<file path="src/rtl/line_win_3x3_if.sv">
// Column-in / window-out stream bundle for line_win_3x3.
// The slave modport is the window block; the master modport is the
// environment that supplies columns and consumes windows.
interface line_win_3x3_if #(
  parameter int PX_WIDTH = 30
);
  logic [3*PX_WIDTH-1:0] col_tdata_i;
  logic                  col_tvalid_i;
  logic                  col_tready_o;
  logic                  col_tlast_i;
  logic                  col_tuser_i;
  logic [9*PX_WIDTH-1:0] win_tdata_o;
  logic                  win_tvalid_o;
  logic                  win_tready_i;
  logic                  win_tlast_o;
  logic                  win_tuser_o;

  modport slave (
    input  col_tdata_i, col_tvalid_i, col_tlast_i, col_tuser_i, win_tready_i,
    output col_tready_o, win_tdata_o, win_tvalid_o, win_tlast_o, win_tuser_o
  );

  modport master (
    output col_tdata_i, col_tvalid_i, col_tlast_i, col_tuser_i, win_tready_i,
    input  col_tready_o, win_tdata_o, win_tvalid_o, win_tlast_o, win_tuser_o
  );
endinterface

</file>
<file path="src/rtl/line_win_3x3.sv">
// line_win_3x3: builds one 3x3 neighbourhood window per accepted column
// of three vertically adjacent pixels, with horizontal border handling.
// Optional feature macro LINE_WIN_3X3_BORDER_REPL_EN: when defined the
// border columns replicate the edge column, otherwise they are zero.
//
// Column shift: the window emitted on an accepted column is (C, R, new),
// i.e. the left/centre/right registers after the shift L<=C, C<=R, R<=new.
// Because that window is formed directly from C, R and the incoming
// column, no separate L register is kept. On the first column of a line C
// is loaded with the left border value so the first window comes out as
// (border, first, second).
module line_win_3x3 #(
  parameter int PX_WIDTH      = 30,
  parameter int MAX_LINE_SIZE = 1920
) (
  input  logic               clk_i,
  input  logic               rst_i,
  line_win_3x3_if.slave      bus
);

  localparam int CNT_W = $clog2(MAX_LINE_SIZE + 1);
  localparam int COL_W = 3 * PX_WIDTH;
  localparam int WIN_W = 9 * PX_WIDTH;

  typedef enum logic [1:0] {
    ST_FIRST = 2'd0,
    ST_RUN   = 2'd1,
    ST_FLUSH = 2'd2
  } state_t;

  state_t             state_r;
  state_t             state_nxt_s;
  logic [COL_W-1:0]   c_r;
  logic [COL_W-1:0]   r_r;
  logic [CNT_W-1:0]   cnt_r;
  logic               pend_user_r;
  logic [WIN_W-1:0]   win_data_r;
  logic               win_valid_r;
  logic               win_last_r;
  logic               win_user_r;

  logic               load_en_s;
  logic               col_tready_s;
  logic               accept_s;
  logic               emit_s;
  logic [WIN_W-1:0]   win_nxt_s;
  logic               last_nxt_s;

  // Border column used outside the line edges.
  function automatic logic [COL_W-1:0] border_col(input logic [COL_W-1:0] edge_col);
`ifdef LINE_WIN_3X3_BORDER_REPL_EN
    return edge_col;
`else
    return {COL_W{1'b0}} & edge_col & {COL_W{1'b0}};
`endif
  endfunction

  // Assemble a window: element (row,col) at [(row*3+col)*PX_WIDTH +: PX_WIDTH].
  function automatic logic [WIN_W-1:0] pack_win(input logic [COL_W-1:0] l_col,
                                                 input logic [COL_W-1:0] m_col,
                                                 input logic [COL_W-1:0] r_col);
    logic [WIN_W-1:0] w;
    w = {WIN_W{1'b0}};
    for (int row = 0; row < 3; row++) begin
      w[(row*3+0)*PX_WIDTH +: PX_WIDTH] = l_col[row*PX_WIDTH +: PX_WIDTH];
      w[(row*3+1)*PX_WIDTH +: PX_WIDTH] = m_col[row*PX_WIDTH +: PX_WIDTH];
      w[(row*3+2)*PX_WIDTH +: PX_WIDTH] = r_col[row*PX_WIDTH +: PX_WIDTH];
    end
    return w;
  endfunction

  assign load_en_s        = !win_valid_r || bus.win_tready_i;
  assign col_tready_s     = load_en_s && (state_r != ST_FLUSH);
  assign accept_s         = bus.col_tvalid_i && col_tready_s;

  assign bus.col_tready_o = col_tready_s;
  assign bus.win_tdata_o  = win_data_r;
  assign bus.win_tvalid_o = win_valid_r;
  assign bus.win_tlast_o  = win_last_r;
  assign bus.win_tuser_o  = win_user_r;

  // State register.
  always_ff @(posedge clk_i or posedge rst_i) begin
    if (rst_i) begin
      state_r <= ST_FIRST;
    end else begin
      state_r <= state_nxt_s;
    end
  end

  // Next state and the window to present when the output register loads.
  always_comb begin
    state_nxt_s = state_r;
    emit_s      = 1'b0;
    win_nxt_s   = {WIN_W{1'b0}};
    last_nxt_s  = 1'b0;
    case (state_r)
      ST_FIRST: begin
        if (accept_s) begin
          state_nxt_s = bus.col_tlast_i ? ST_FLUSH : ST_RUN;
        end else begin
          state_nxt_s = ST_FIRST;
        end
      end
      ST_RUN: begin
        if (accept_s) begin
          emit_s      = 1'b1;
          win_nxt_s   = pack_win(c_r, r_r, bus.col_tdata_i);
          state_nxt_s = bus.col_tlast_i ? ST_FLUSH : ST_RUN;
        end else begin
          state_nxt_s = ST_RUN;
        end
      end
      ST_FLUSH: begin
        if (load_en_s) begin
          emit_s      = 1'b1;
          win_nxt_s   = pack_win(c_r, r_r, border_col(r_r));
          last_nxt_s  = 1'b1;
          state_nxt_s = ST_FIRST;
        end else begin
          state_nxt_s = ST_FLUSH;
        end
      end
      default: begin
        state_nxt_s = ST_FIRST;
      end
    endcase
  end

  // Column registers, line counter, pending start-of-frame flag.
  always_ff @(posedge clk_i or posedge rst_i) begin
    if (rst_i) begin
      c_r         <= {COL_W{1'b0}};
      r_r         <= {COL_W{1'b0}};
      cnt_r       <= {CNT_W{1'b0}};
      pend_user_r <= 1'b0;
    end else begin
      if (accept_s && (state_r == ST_FIRST)) begin
        c_r         <= border_col(bus.col_tdata_i);
        r_r         <= bus.col_tdata_i;
        cnt_r       <= CNT_W'(1);
        pend_user_r <= bus.col_tuser_i;
      end else if (accept_s) begin
        c_r <= r_r;
        r_r <= bus.col_tdata_i;
        if (cnt_r < CNT_W'(MAX_LINE_SIZE)) begin
          cnt_r <= cnt_r + CNT_W'(1);
        end
      end else if (state_r == ST_FIRST) begin
        cnt_r <= {CNT_W{1'b0}};
      end
      // The flag rides on the first window of the line only.
      if (emit_s) begin
        pend_user_r <= 1'b0;
      end
    end
  end

  // Output window register; holds while the consumer stalls.
  always_ff @(posedge clk_i or posedge rst_i) begin
    if (rst_i) begin
      win_data_r  <= {WIN_W{1'b0}};
      win_valid_r <= 1'b0;
      win_last_r  <= 1'b0;
      win_user_r  <= 1'b0;
    end else if (load_en_s) begin
      win_valid_r <= emit_s;
      if (emit_s) begin
        win_data_r <= win_nxt_s;
        win_last_r <= last_nxt_s;
        win_user_r <= pend_user_r;
      end
    end
  end

endmodule

</file>
<file path="src/flat_wrapper.sv">
// flat-port wrapper written by rule: the top's interface ports become plain ports
module line_win_3x3_flat 
#(
  parameter int PX_WIDTH      = 30,
  parameter int MAX_LINE_SIZE = 1920
)
  (clk_i, rst_i, bus_col_tdata_i, bus_col_tvalid_i, bus_col_tlast_i, bus_col_tuser_i, bus_win_tready_i, bus_col_tready_o, bus_win_tdata_o, bus_win_tvalid_o, bus_win_tlast_o, bus_win_tuser_o);
  line_win_3x3_if #(.PX_WIDTH(PX_WIDTH)) bus_i ();
  input  logic clk_i;
  input  logic rst_i;
  input wire logic [$bits(bus_i.col_tdata_i)-1:0] bus_col_tdata_i;
  input wire logic [$bits(bus_i.col_tvalid_i)-1:0] bus_col_tvalid_i;
  input wire logic [$bits(bus_i.col_tlast_i)-1:0] bus_col_tlast_i;
  input wire logic [$bits(bus_i.col_tuser_i)-1:0] bus_col_tuser_i;
  input wire logic [$bits(bus_i.win_tready_i)-1:0] bus_win_tready_i;
  output wire logic [$bits(bus_i.col_tready_o)-1:0] bus_col_tready_o;
  output wire logic [$bits(bus_i.win_tdata_o)-1:0] bus_win_tdata_o;
  output wire logic [$bits(bus_i.win_tvalid_o)-1:0] bus_win_tvalid_o;
  output wire logic [$bits(bus_i.win_tlast_o)-1:0] bus_win_tlast_o;
  output wire logic [$bits(bus_i.win_tuser_o)-1:0] bus_win_tuser_o;
  assign bus_i.col_tdata_i = bus_col_tdata_i;
  assign bus_i.col_tvalid_i = bus_col_tvalid_i;
  assign bus_i.col_tlast_i = bus_col_tlast_i;
  assign bus_i.col_tuser_i = bus_col_tuser_i;
  assign bus_i.win_tready_i = bus_win_tready_i;
  assign bus_col_tready_o = bus_i.col_tready_o;
  assign bus_win_tdata_o = bus_i.win_tdata_o;
  assign bus_win_tvalid_o = bus_i.win_tvalid_o;
  assign bus_win_tlast_o = bus_i.win_tlast_o;
  assign bus_win_tuser_o = bus_i.win_tuser_o;
  line_win_3x3 #(.PX_WIDTH(PX_WIDTH), .MAX_LINE_SIZE(MAX_LINE_SIZE)) u_core (.clk_i(clk_i), .rst_i(rst_i), .bus(bus_i));
endmodule
</file>
<file path="config.mk">
export PLATFORM = ihp-sg13g2
export DESIGN_NAME = line_win_3x3_flat
export DESIGN_NICKNAME = d
export VERILOG_FILES = /design/src/rtl/line_win_3x3_if.sv /design/src/rtl/line_win_3x3.sv /design/src/flat_wrapper.sv
export SDC_FILE = /design/constraint.sdc
export NUM_CORES = 1
export LEC_CHECK = 0
export BUFFER_PORTS_ARGS = -buffer_cell sg13g2_buf_2
export CORE_MARGIN = 22
export CORE_UTILIZATION = 40
export DETAILED_ROUTE_END_ITERATION = 7
export PLACE_DENSITY = 0.72
export REMOVE_ABC_BUFFERS = 1
export SYNTH_ARGS = -nofsm -noshare
export SYNTH_HDL_FRONTEND = slang
export SYNTH_SLANG_ARGS = --single-unit
</file>
<file path="constraint.sdc">
create_clock -name clk_i -period 16.3 [get_ports clk_i]
set_input_delay 0.815 -clock clk_i [delete_from_list [all_inputs] [get_ports clk_i]]
set_output_delay 0.815 -clock clk_i [all_outputs]
set_load 0.03 [all_outputs]
</file>
==> results of run 1 <==
-- cell usage in the layout, fill, tap and decap left out, types with 2 or more instances in the layout --
master	n
nor2_1	2
o21ai_1	2
buf_2	369
nand2b_2	2
buf_16	81
inv_1	92
a22oi_1	90
nor3_2	2
mux2_1	272
nand2_1	182
buf_1	187
dfrbpq_1	456
nand2b_1	3
a21oi_1	94
-- area by class of cell --
| class | count | area [µm²] |
|---|---|---|
| Clock buffer | 81 | 3670 |
| Timing Repair Buffer | 556 | 4700 |
| Sequential cell | 456 | 22300 |
| Inverter | 92 | 501 |
| Multi-Input combinational cell | 655 | 8280 |
| Fill cell | 4320 | 41900 |
-- through the flow --
stage | util | cell area, µm²
2_1_floorplan | - | 31100
3_3_place_gp | 0.440 | 35800
3_5_place_dp | 0.440 | 35800
4_1_cts | 0.485 | 39500
5_1_grt | 0.485 | 39500
6_report | 0.485 | 39500
-- per-layer routing --
metal | global-route usage | up-vias | share of wire
Metal1 | - | 5856 | -
Metal2 | 0.186 | 5467 | 0.53
Metal3 | 0.126 | 115 | 0.46
Metal4 | 0 | 4 | 0.0097
Metal5 | 0 | - | 0.000077
-- cell families (layout without fill, tap and decap cells) --
group,count (synthesis),count (layout)
flip-flops,456,456
multiplexers,272,272
buffers and inverters,173,729
AND/OR/NAND/NOR,196,196
AO/OA/AOI/OAI,187,187
-- power groups by stage --
stage | clock (W) | combinational, W | sequential, W
floorplan | 0 | 0.000501 | 0.00262
global placement | 0 | 0.00103 | 0.00236
detailed placement | 0 | 0.00104 | 0.00237
CTS | 0.00107 | 0.00105 | 0.00236
global route | 0.00111 | 0.00111 | 0.00239
finish | 0.00106 | 0.00103 | 0.00235
-- critical path, delay by kind of cell --
family                 cells  cell delay [ps]
AOI/OAI and AO/OA          1              210
buffers and inverters      7             1430
muxes                      1              210
and+or+nand+nor            1              140
-- state kept, by name, summed over array words and instances, names as in the netlist --
| signal | cells |
|---|---|
| u_core.bus.win_tdata_o | 270 |
| u_core.state_r | 2 |
| u_core.pend_user_r | 1 |
| u_core.bus.win_tlast_o | 1 |
| u_core.r_r | 90 |
| u_core.bus.win_tvalid_o | 1 |
| u_core.bus.win_tuser_o | 1 |
| u_core.c_r | 90 |
-- worst max path at each step --
| stage | start | end | slack, ps | cells past startpoint |
|---|---|---|---|---|
| after CTS | bus_win_tready_i | u_core.bus.win_tdata_o[138]$_DFFE_PP0P_ | 13700 | 10 |
| after global routing | bus_win_tready_i | u_core.bus.win_tdata_o[10]$_DFFE_PP0P_ | 13590 | 10 |
| after detailed placement | bus_win_tready_i | u_core.bus.win_tdata_o[10]$_DFFE_PP0P_ | 13340 | 10 |
| after floorplan | rst_i | u_core.bus.win_tdata_o[0]$_DFFE_PP0P_ | 7610 | 1 |
| after global placement | bus_win_tready_i | u_core.bus.win_tdata_o[108]$_DFFE_PP0P_ | 13430 | 10 |
| final | bus_win_tready_i | u_core.bus.win_tdata_o[10]$_DFFE_PP0P_ | 13690 | 10 |
==> flow_metrics.env, run 1 <==
export IMPL_grt_start_max_net_pins=17
export IMPL_slew_headroom=0.828
export IMPL_drt_vias_per_instance=6.22
export IMPL_cts_root_buf="buf_16"
export IMPL_synthCells=1284
export IMPL_hpwl_mm=51.4
export IMPL_place_congestion=0.592
export IMPL_rsz0062_at_grt="no"
export IMPL_clkTransAtPathRegs_ps=20
export IMPL_yosys_cell_count_top_type="dfrbpq_1"
export IMPL_grt_pass1_wl_mm=98.3
export IMPL_p_int_w=0.00332
export IMPL_synth_compound_area_frac=0.0563
export IMPL_max_stage_delay_ps=260
export IMPL_dr_wl_metal3_mm=29.9
export IMPL_p_switching_w=0.00113
export IMPL_critPathSlowestCell="buf_1"
export IMPL_crit_fanout=8
export IMPL_routed_wl_mm=65.3
export IMPL_vias=11400
export IMPL_dieHeight_um=331
export IMPL_synth_area_um2=33100
export IMPL_drive_above_1_share=0.248
export IMPL_power_frac_seq=0.529
export IMPL_track_usage=0.0766
export IMPL_rrSetupSlack_ps=13990
export IMPL_arrival_ps=2810
export IMPL_die_x_um=331
export IMPL_layout_cells_non_filler=1840
export IMPL_startpoint_type="input pin"
export IMPL_holdPathEnd="u_core.c_r[22]$_DFFE_PP0P_"
export IMPL_worst_slack_ps=13690
export IMPL_hold_ws_ps=294
export IMPL_cts_tree="built"
export IMPL_postRouteAntennaNets=0
export IMPL_io_pins=370
export IMPL_ir_drop_mv=1.81
export IMPL_ys_warn_count=1
export IMPL_ff2ff_path_depth=9
export IMPL_start_util=0.406
export IMPL_clock_latency_ps=320
export IMPL_skew_ps=7.78
export IMPL_synth_comb_area_leader="multiplexers"
export IMPL_well_tap_count=0
export IMPL_port_buffers=369
export IMPL_cts_buffers=74
export IMPL_min_path_type="reg -> reg"
export IMPL_grt_antenna_before_repair=0
export IMPL_synth_area_mux_share=0.149
export IMPL_required_ps=16500
export IMPL_clkPwrFrac=0.239
export IMPL_worstPathCellList="buf_2, nor2b_2, a21o_1, buf_1, buf_1, buf_1, buf_1, buf_1, buf_1, mux2_1"
export IMPL_endpoint_kind="flop"
export IMPL_route_layer_metal2_wl_mm=34.8
export IMPL_finalSetupTns_ps=0
export IMPL_grt_pass1_vias=12700
export IMPL_num_rows=75
export IMPL_dieArea_um2=110000
export IMPL_fin_crit_sh=0.160
export IMPL_synth_common_cells="456 x dfrbpq_1, 272 x mux2_1, 182 x nand2_1, 94 x a21oi_1, 92 x inv_1"
export IMPL_diodes=0
export IMPL_cts_sinks=456
export IMPL_worstReg2RegStart="u_core.bus.win_tvalid_o$_DFFE_PP0P_"
export IMPL_synthSimpleGateAreaFrac=0.0448
export IMPL_avgRoutedWirePerCell_um=35.5
export IMPL_p_leak_nw=2950
export IMPL_cts_buffer_depth=3
export IMPL_finalHoldViolCount=0
export IMPL_status="complete, but fails checks"
export IMPL_gr_total_overflow=0
export IMPL_synth_area_leaders="dfrbpq_1 68%, mux2_1 15%, nand2_1 4.0%"
export IMPL_cts_resized=0
export IMPL_max_freq_ghz=0.383
export IMPL_cp_common_cell="buf_1"
export IMPL_htreeDepth=4
export IMPL_r2r_end="u_core.bus.win_tdata_o[10]$_DFFE_PP0P_"
export IMPL_placed_cells=1759
export IMPL_synth_area_leader_cell="dfrbpq_1"
export IMPL_violations="fanout limit"
export IMPL_yosysUniqueCellTypes=21
export IMPL_coreArea_um2=81400
export IMPL_synth_xor_area_frac=0
export IMPL_setup_viol_count_final=0
export IMPL_drc=0
export IMPL_total_power_w=0.00445
export IMPL_p_comb_frac=0.232
export IMPL_power_density_nw_per_um2=113
export IMPL_ys_ff_latch=456
export IMPL_postCtsHoldBufs=0
export IMPL_hold_path_depth=2
export IMPL_maxCapViolCount=0
export IMPL_yosysSeqAreaShare=0.676
export IMPL_wl_metal4_um=632
export IMPL_dr_pass1_iters=4
export IMPL_synth_top_area_frac=0.676
export IMPL_drv_fanout=1
export IMPL_path_class="in -> reg"
export IMPL_post_cts_setup_buffer_count=0
export IMPL_tightest_slew_ps=430
export IMPL_dp_slack_ps=13340
export IMPL_nNetsFinal=1931
export IMPL_syn_area_per_cell_um2=25.7
export IMPL_first_iter_violations=383
export IMPL_synth_top_flop_cell="dfrbpq_1"
export IMPL_drv_slew=0
export IMPL_final_min_clock_period_ps=2610
export IMPL_hold_start="u_core.c_r[22]$_DFFE_PP0P_"
export IMPL_area_growth_pct=19.5
export IMPL_sw_frac_of_total=0.253
No activity file was read; power rests on OpenSTA's default activity.
==> run 2: changes to the inputs <==
--- a/config.mk
+++ b/config.mk
@@ -9,7 +9,7 @@
 export CORE_MARGIN = 22
 export CORE_UTILIZATION = 40
 export DETAILED_ROUTE_END_ITERATION = 7
-export PLACE_DENSITY = 0.72
+export PLACE_DENSITY = 0.75
 export REMOVE_ABC_BUFFERS = 1
 export SYNTH_ARGS = -nofsm -noshare
 export SYNTH_HDL_FRONTEND = slang
==> constraint.sdc (replaced) <==
create_clock -name clk_i -period 2.4 [get_ports clk_i]
set_input_delay 0.12 -clock clk_i [delete_from_list [all_inputs] [get_ports clk_i]]
set_output_delay 0.12 -clock clk_i [all_outputs]
set_load 0.03 [all_outputs]
==> flow_metrics.env, run 2 (same netlist as run 1, synthesis figures left out) <==
export IMPL_track_usage=0.0811
export IMPL_setup_viol_count_final=0
export IMPL_min_path_type="in -> reg"
export IMPL_diodes=0
export IMPL_drv_fanout=1
export IMPL_crit_family="buffers and inverters"
export IMPL_p_leak_nw=2880
export IMPL_final_common_cell="dfrbpq_1"
export IMPL_critPathSlowestCell="a21o_1"
export IMPL_drive_above_1_share=0.248
export IMPL_drt_vias_per_instance=6.11
export IMPL_tightest_slew_ps=491
export IMPL_drv_slew=0
export IMPL_max_freq_ghz=0.607
export IMPL_dieHeight_um=331
export IMPL_ff2ff_path_depth=6
export IMPL_cp_startpoint="u_core.bus.win_tvalid_o$_DFFE_PP0P_"
export IMPL_max_stage_delay_ps=310
export IMPL_grt_pass1_wl_mm=104
export IMPL_vias=12000
export IMPL_htreeDepth=4
export IMPL_skew_ps=8.85
export IMPL_cts_sinks=456
export IMPL_finalSetupTns_ps=0
export IMPL_dieArea_um2=110000
export IMPL_final_area_um2=41500
export IMPL_well_tap_count=0
export IMPL_path_class="reg -> reg"
export IMPL_rrSetupSlack_ps=750
export IMPL_worstPathCellList="nor2b_2, a21o_1, buf_8, buf_1, buf_1, mux2_1"
export IMPL_power_density_nw_per_um2=736
export IMPL_final_min_clock_period_ps=1650
export IMPL_grt_antenna_before_repair=0
export IMPL_hpwl_mm=52.9
export IMPL_r2r_end="u_core.bus.win_tdata_o[135]$_DFFE_PP0P_"
export IMPL_placed_area_um2=36300
export IMPL_fin_crit_sh=0.687
export IMPL_avgRoutedWirePerCell_um=35.3
export IMPL_cts_root_buf="buf_16"
export IMPL_routed_wl_mm=69.6
export IMPL_startpoint_type="flop"
export IMPL_arrival_ps=1840
export IMPL_clock_latency_ps=310
export IMPL_nNetsFinal=2062
export IMPL_first_iter_violations=553
export IMPL_endpoint_kind="flop"
export IMPL_required_ps=2590
export IMPL_num_rows=75
export IMPL_largest_reg_flops=270
export IMPL_cts_buffers=74
export IMPL_clkTransAtPathRegs_ps=20
export IMPL_drc=0
export IMPL_area_growth_pct=25.4
export IMPL_coreArea_um2=81400
export IMPL_crit_cells=6
export IMPL_cts_buffer_depth=3
export IMPL_grt_pass1_vias=13000
export IMPL_status="complete, but fails checks"
export IMPL_cts_tree="built"
export IMPL_place_congestion=0.588
export IMPL_worstReg2RegStart="u_core.bus.win_tvalid_o$_DFFE_PP0P_"
export IMPL_gr_total_overflow=0
export IMPL_cp_endpoint="u_core.bus.win_tdata_o[135]$_DFFE_PP0P_"
export IMPL_cp_common_cell="buf_1"
export IMPL_slew_headroom=0.804
export IMPL_postRouteAntennaNets=0
export IMPL_crit_buf_inv=3
export IMPL_port_buffers=369
export IMPL_finalHoldViolCount=0
export IMPL_die_x_um=331
export IMPL_dr_pass1_iters=5
export IMPL_ir_drop_mv=11.9
export IMPL_io_pins=370
export IMPL_grt_start_max_net_pins=17
export IMPL_maxCapViolCount=0
export IMPL_crit_fanout=8
export IMPL_violations="fanout limit"
export IMPL_final_cell_mix="456 x dfrbpq_1, 392 x buf_2, 272 x mux2_1, 193 x buf_1, 182 x nand2_1"
export IMPL_start_util=0.406
export IMPL_rsz0062_at_grt="no"
## run 2: power breakdown
| group | switching, W | internal [W] | total (W) |
|---|---|---|---|
| combinational | 0.00417 | 0.00313 | 0.00731 |
| clock | 0.00231 | 0.00490 | 0.00721 |
| sequential | 0.00130 | 0.0147 | 0.0160 |
| total | 0.00779 | 0.0227 | 0.0305 |
## run 2: how the worst min path moves through the flow
stage                                           from                           to  slack [ps]  cells after the start
after floorplan                      bus_col_tlast_i  u_core.state_r[1]$_DFF_PP0_         220                      2
after global placement    u_core.c_r[89]$_DFFE_PP0P_   u_core.c_r[89]$_DFFE_PP0P_         280                      2
after detailed placement  u_core.c_r[45]$_DFFE_PP0P_   u_core.c_r[45]$_DFFE_PP0P_         290                      2
after CTS                           bus_win_tready_i  u_core.state_r[1]$_DFF_PP0_          40                      3
after global routing                bus_win_tready_i  u_core.state_r[1]$_DFF_PP0_          40                      3
final                               bus_win_tready_i  u_core.state_r[1]$_DFF_PP0_         110                      3
## run 2: what timing repair did
action,in CTS,in global routing
endpoints found under the setup margin,0,0
hold buffers,92,0
setup buffers,0,0
endpoints found under the hold margin,182,0
gates resized for setup,0,0
## run 2: metrics by stage
step            util  worst slack [ps]  total power, W  instances  hold slack (ps)
6_report       0.509               752          0.0305       1971              111
5_1_grt        0.509               586          0.0316       1971             41.3
4_1_cts        0.509               741          0.0306       1971             43.1
3_5_place_dp   0.446               753          0.0233       1798              290
3_3_place_gp   0.446               786          0.0231       1798              282
2_1_floorplan      -             -5590          0.0212       1203              216
## run 2: worst reg2reg max path, stage delays in order (launching register included)
cell	delay [ps]
dfrbpq_1	200
nor2b_2	200
a21o_1	310
buf_8	180
buf_1	220
buf_1	230
mux2_1	200
## run 2: area by class of cell
| type | instances | area [µm²] |
|---|---|---|
| Sequential cell | 456 | 22300 |
| Timing Repair Buffer | 687 | 6660 |
| Multi-Input combinational cell | 655 | 8280 |
| Fill cell | 4127 | 39900 |
| Clock buffer | 81 | 3670 |
| Inverter | 92 | 501 |
## run 2: metal layers
metal / global-route usage / vias up / routed length, µm
Metal1: - / 6134 / -
Metal2: 0.199 / 5719 / 37100
Metal3: 0.132 / 180 / 31300
Metal4: 0.000500 / 0 / 1140
Metal5: 0 / - / 0
==> run 3: changes to the inputs <==
--- a/config.mk
+++ b/config.mk
@@ -5,11 +5,12 @@
 export SDC_FILE = /design/constraint.sdc
 export NUM_CORES = 1
 export LEC_CHECK = 0
+export ABC_AREA = 1
 export BUFFER_PORTS_ARGS = -buffer_cell sg13g2_buf_2
 export CORE_MARGIN = 22
 export CORE_UTILIZATION = 40
 export DETAILED_ROUTE_END_ITERATION = 7
-export PLACE_DENSITY = 0.75
+export PLACE_DENSITY = 0.72
 export REMOVE_ABC_BUFFERS = 1
 export SYNTH_ARGS = -nofsm -noshare
 export SYNTH_HDL_FRONTEND = slang
==> constraint.sdc (replaced) <==
create_clock -name clk_i -period 1.6 [get_ports clk_i]
set_input_delay 0.08 -clock clk_i [delete_from_list [all_inputs] [get_ports clk_i]]
set_output_delay 0.08 -clock clk_i [all_outputs]
set_load 0.03 [all_outputs]
==> flow_metrics.env, run 3 <==
export IMPL_arrival_ps=1540
export IMPL_power_density_nw_per_um2=1070
export IMPL_synthCells=1799
export IMPL_grt_antenna_before_repair=0
export IMPL_placed_area_um2=39900
export IMPL_routed_wl_mm=82.4
export IMPL_cp_startpoint="bus_win_tready_i"
export IMPL_drv_fanout=1
export IMPL_gr_total_overflow=0
export IMPL_tightest_slew_ps=277
export IMPL_area_growth_pct=24.6
export IMPL_drc=0
export IMPL_finalHoldViolCount=0
export IMPL_rsz0062_at_grt="no"
export IMPL_finalSetupTns_ps=0
export IMPL_synth_area_um2=36200
export IMPL_well_tap_count=0
export IMPL_slew_headroom=0.889
export IMPL_hold_path_depth=6
export IMPL_path_class="in -> reg"
export IMPL_hold_start="bus_col_tvalid_i"
export IMPL_ir_drop_mv=16.5
export IMPL_holdPathEnd="u_core.state_r[1]$_DFF_PP0_"
export IMPL_place_congestion=0.573
export IMPL_dp_slack_ps=295
export IMPL_final_min_clock_period_ps=1340
export IMPL_regArea_um2=22300
export IMPL_multiInputGateArea_um2=11100
export IMPL_yosysSeqAreaShare=0.617
export IMPL_num_fill_cells=4791
export IMPL_synth_area_leader_cell="dfrbpq_1"
export IMPL_dieHeight_um=345
export IMPL_num_rows=79
export IMPL_grt_start_max_net_pins=17
export IMPL_max_freq_ghz=0.748
export IMPL_cts_buffers=74
export IMPL_setup_viol_count_final=0
export IMPL_worstReg2RegStart="u_core.state_r[0]$_DFF_PP0_"
export IMPL_synth_top_flop_cell="dfrbpq_1"
export IMPL_synth_area_leaders="dfrbpq_1 62%, nand3_1 11%, nand2_1 9.2%"
export IMPL_port_buffers=369
export IMPL_r2r_end="u_core.bus.win_tdata_o[195]$_DFFE_PP0P_"
export IMPL_final_cell_mix="458 x nand2_1, 456 x dfrbpq_1, 452 x nand3_1, 427 x buf_2, 259 x buf_1"
export IMPL_clkTransAtPathRegs_ps=20
export IMPL_first_iter_violations=895
export IMPL_final_area_um2=45100
export IMPL_hpwl_mm=62.7
export IMPL_avgRoutedWirePerCell_um=32.3
export IMPL_grt_pass1_wl_mm=123
export IMPL_fin_crit_sh=0.835
export IMPL_yosys_cell_count_top_type="nand2_1"
export IMPL_skew_ps=22.3
export IMPL_ff2ff_path_depth=9
export IMPL_rrSetupSlack_ps=290
export IMPL_ys_ff_latch=456
export IMPL_required_ps=1810
export IMPL_drive_above_1_share=0.285
export IMPL_p_leak_nw=3170
export IMPL_postCtsHoldBufs=93
export IMPL_clock_latency_ps=340
export IMPL_die_x_um=345
export IMPL_maxCapViolCount=0
export IMPL_syn_area_per_cell_um2=20.1
export IMPL_crit_fanout=8
export IMPL_dr_pass1_iters=5
export IMPL_ys_warn_count=1
export IMPL_track_usage=0.0895
export IMPL_cts_root_buf="buf_16"
export IMPL_cts_tree="built"
export IMPL_drt_vias_per_instance=6.04
export IMPL_cts_buffer_depth=3
export IMPL_drv_slew=0
export IMPL_start_util=0.404
export IMPL_vias=15400
export IMPL_min_path_type="in -> reg"
export IMPL_synth_common_cells="458 x nand2_1, 456 x dfrbpq_1, 452 x nand3_1, 182 x nand2_2, 90 x mux2_1"
export IMPL_diodes=0
export IMPL_dieArea_um2=119000
export IMPL_startpoint_type="input pin"
export IMPL_coreArea_um2=89700
export IMPL_postRouteAntennaNets=0
export IMPL_post_cts_setup_buffer_count=0
export IMPL_layout_cells_non_filler=2547
export IMPL_final_common_cell="nand2_1"
export IMPL_placed_cells=2373
export IMPL_total_power_w=0.0480
export IMPL_largest_reg_flops=270
export IMPL_violations="fanout limit"
export IMPL_io_pins=370
export IMPL_htreeDepth=4
export IMPL_endpoint_kind="flop"
export IMPL_cts_resized=0
export IMPL_grt_pass1_vias=16300
export IMPL_yosysUniqueCellTypes=20
export IMPL_status="complete, but fails checks"
export IMPL_synth_top_area_frac=0.617
export IMPL_worst_slack_ps=263
export IMPL_nNetsFinal=2638
export IMPL_cts_sinks=456
[run 3: kinds of logic after synthesis]
| family | count (synthesis) | synth area share |
|---|---|---|
| buffers and inverters | 151 | 0.0753 |
| DFF | 456 | 0.617 |
| and+or+nand+nor | 1099 | 0.262 |
| AOI/OAI and AO/OA | 3 | 0.000752 |
| muxes | 90 | 0.0451 |
[run 3: how the worst max path moves through the flow]
stage	endpoint	cells after the start
floorplan	u_core.pend_user_r$_DFFE_PP0P_	4
global placement	u_core.bus.win_tdata_o[82]$_DFFE_PP0P_	8
detailed placement	u_core.bus.win_tdata_o[126]$_DFFE_PP0P_	8
CTS	u_core.bus.win_tdata_o[108]$_DFFE_PP0P_	8
global route	u_core.bus.win_tdata_o[19]$_DFFE_PP0P_	8
finish	u_core.bus.win_tdata_o[117]$_DFFE_PP0P_	11
[run 3: stage by stage]
| step | util | hold slack (ps) |
|---|---|---|
| floorplan | - | 153 |
| global placement | 0.445 | 251 |
| detailed placement | 0.445 | 253 |
| CTS | 0.503 | 166 |
| global route | 0.503 | 113 |
| finish | 0.503 | 225 |
[run 3: worst max-delay path, cell delays in order]
cell and delay, ps:
dlygate4sd3_1 360, buf_2 80, inv_2 40, nand2_2 80, nand4_1 90, buf_4 150, buf_2 160, buf_1 200
buf_1 160, nand3_1 90, nand2_1 60
[run 3: layout make-up]
| type | instances | share of cell area |
|---|---|---|
| inverters | 8 | 0.00121 |
| repair buffers | 810 | 0.175 |
| multi-input cells | 1192 | 0.247 |
| flip-flops and latches | 456 | 0.495 |
| clock buffers | 81 | 0.0815 |
[run 3: layer usage]
metal   wire length [µm]  vias up  GRT usage
Metal5               124        -          0
Metal3             38500      304      0.150
Metal1                 -     7848          -
Metal2             42000     7226      0.213
Metal4              1660        8   0.000827
[run 3: report_power, final]
part / internal, W / switching [W]
Combinational: 0.00473 / 0.00788
Clock: 0.00735 / 0.00353
Sequential: 0.0223 / 0.00225
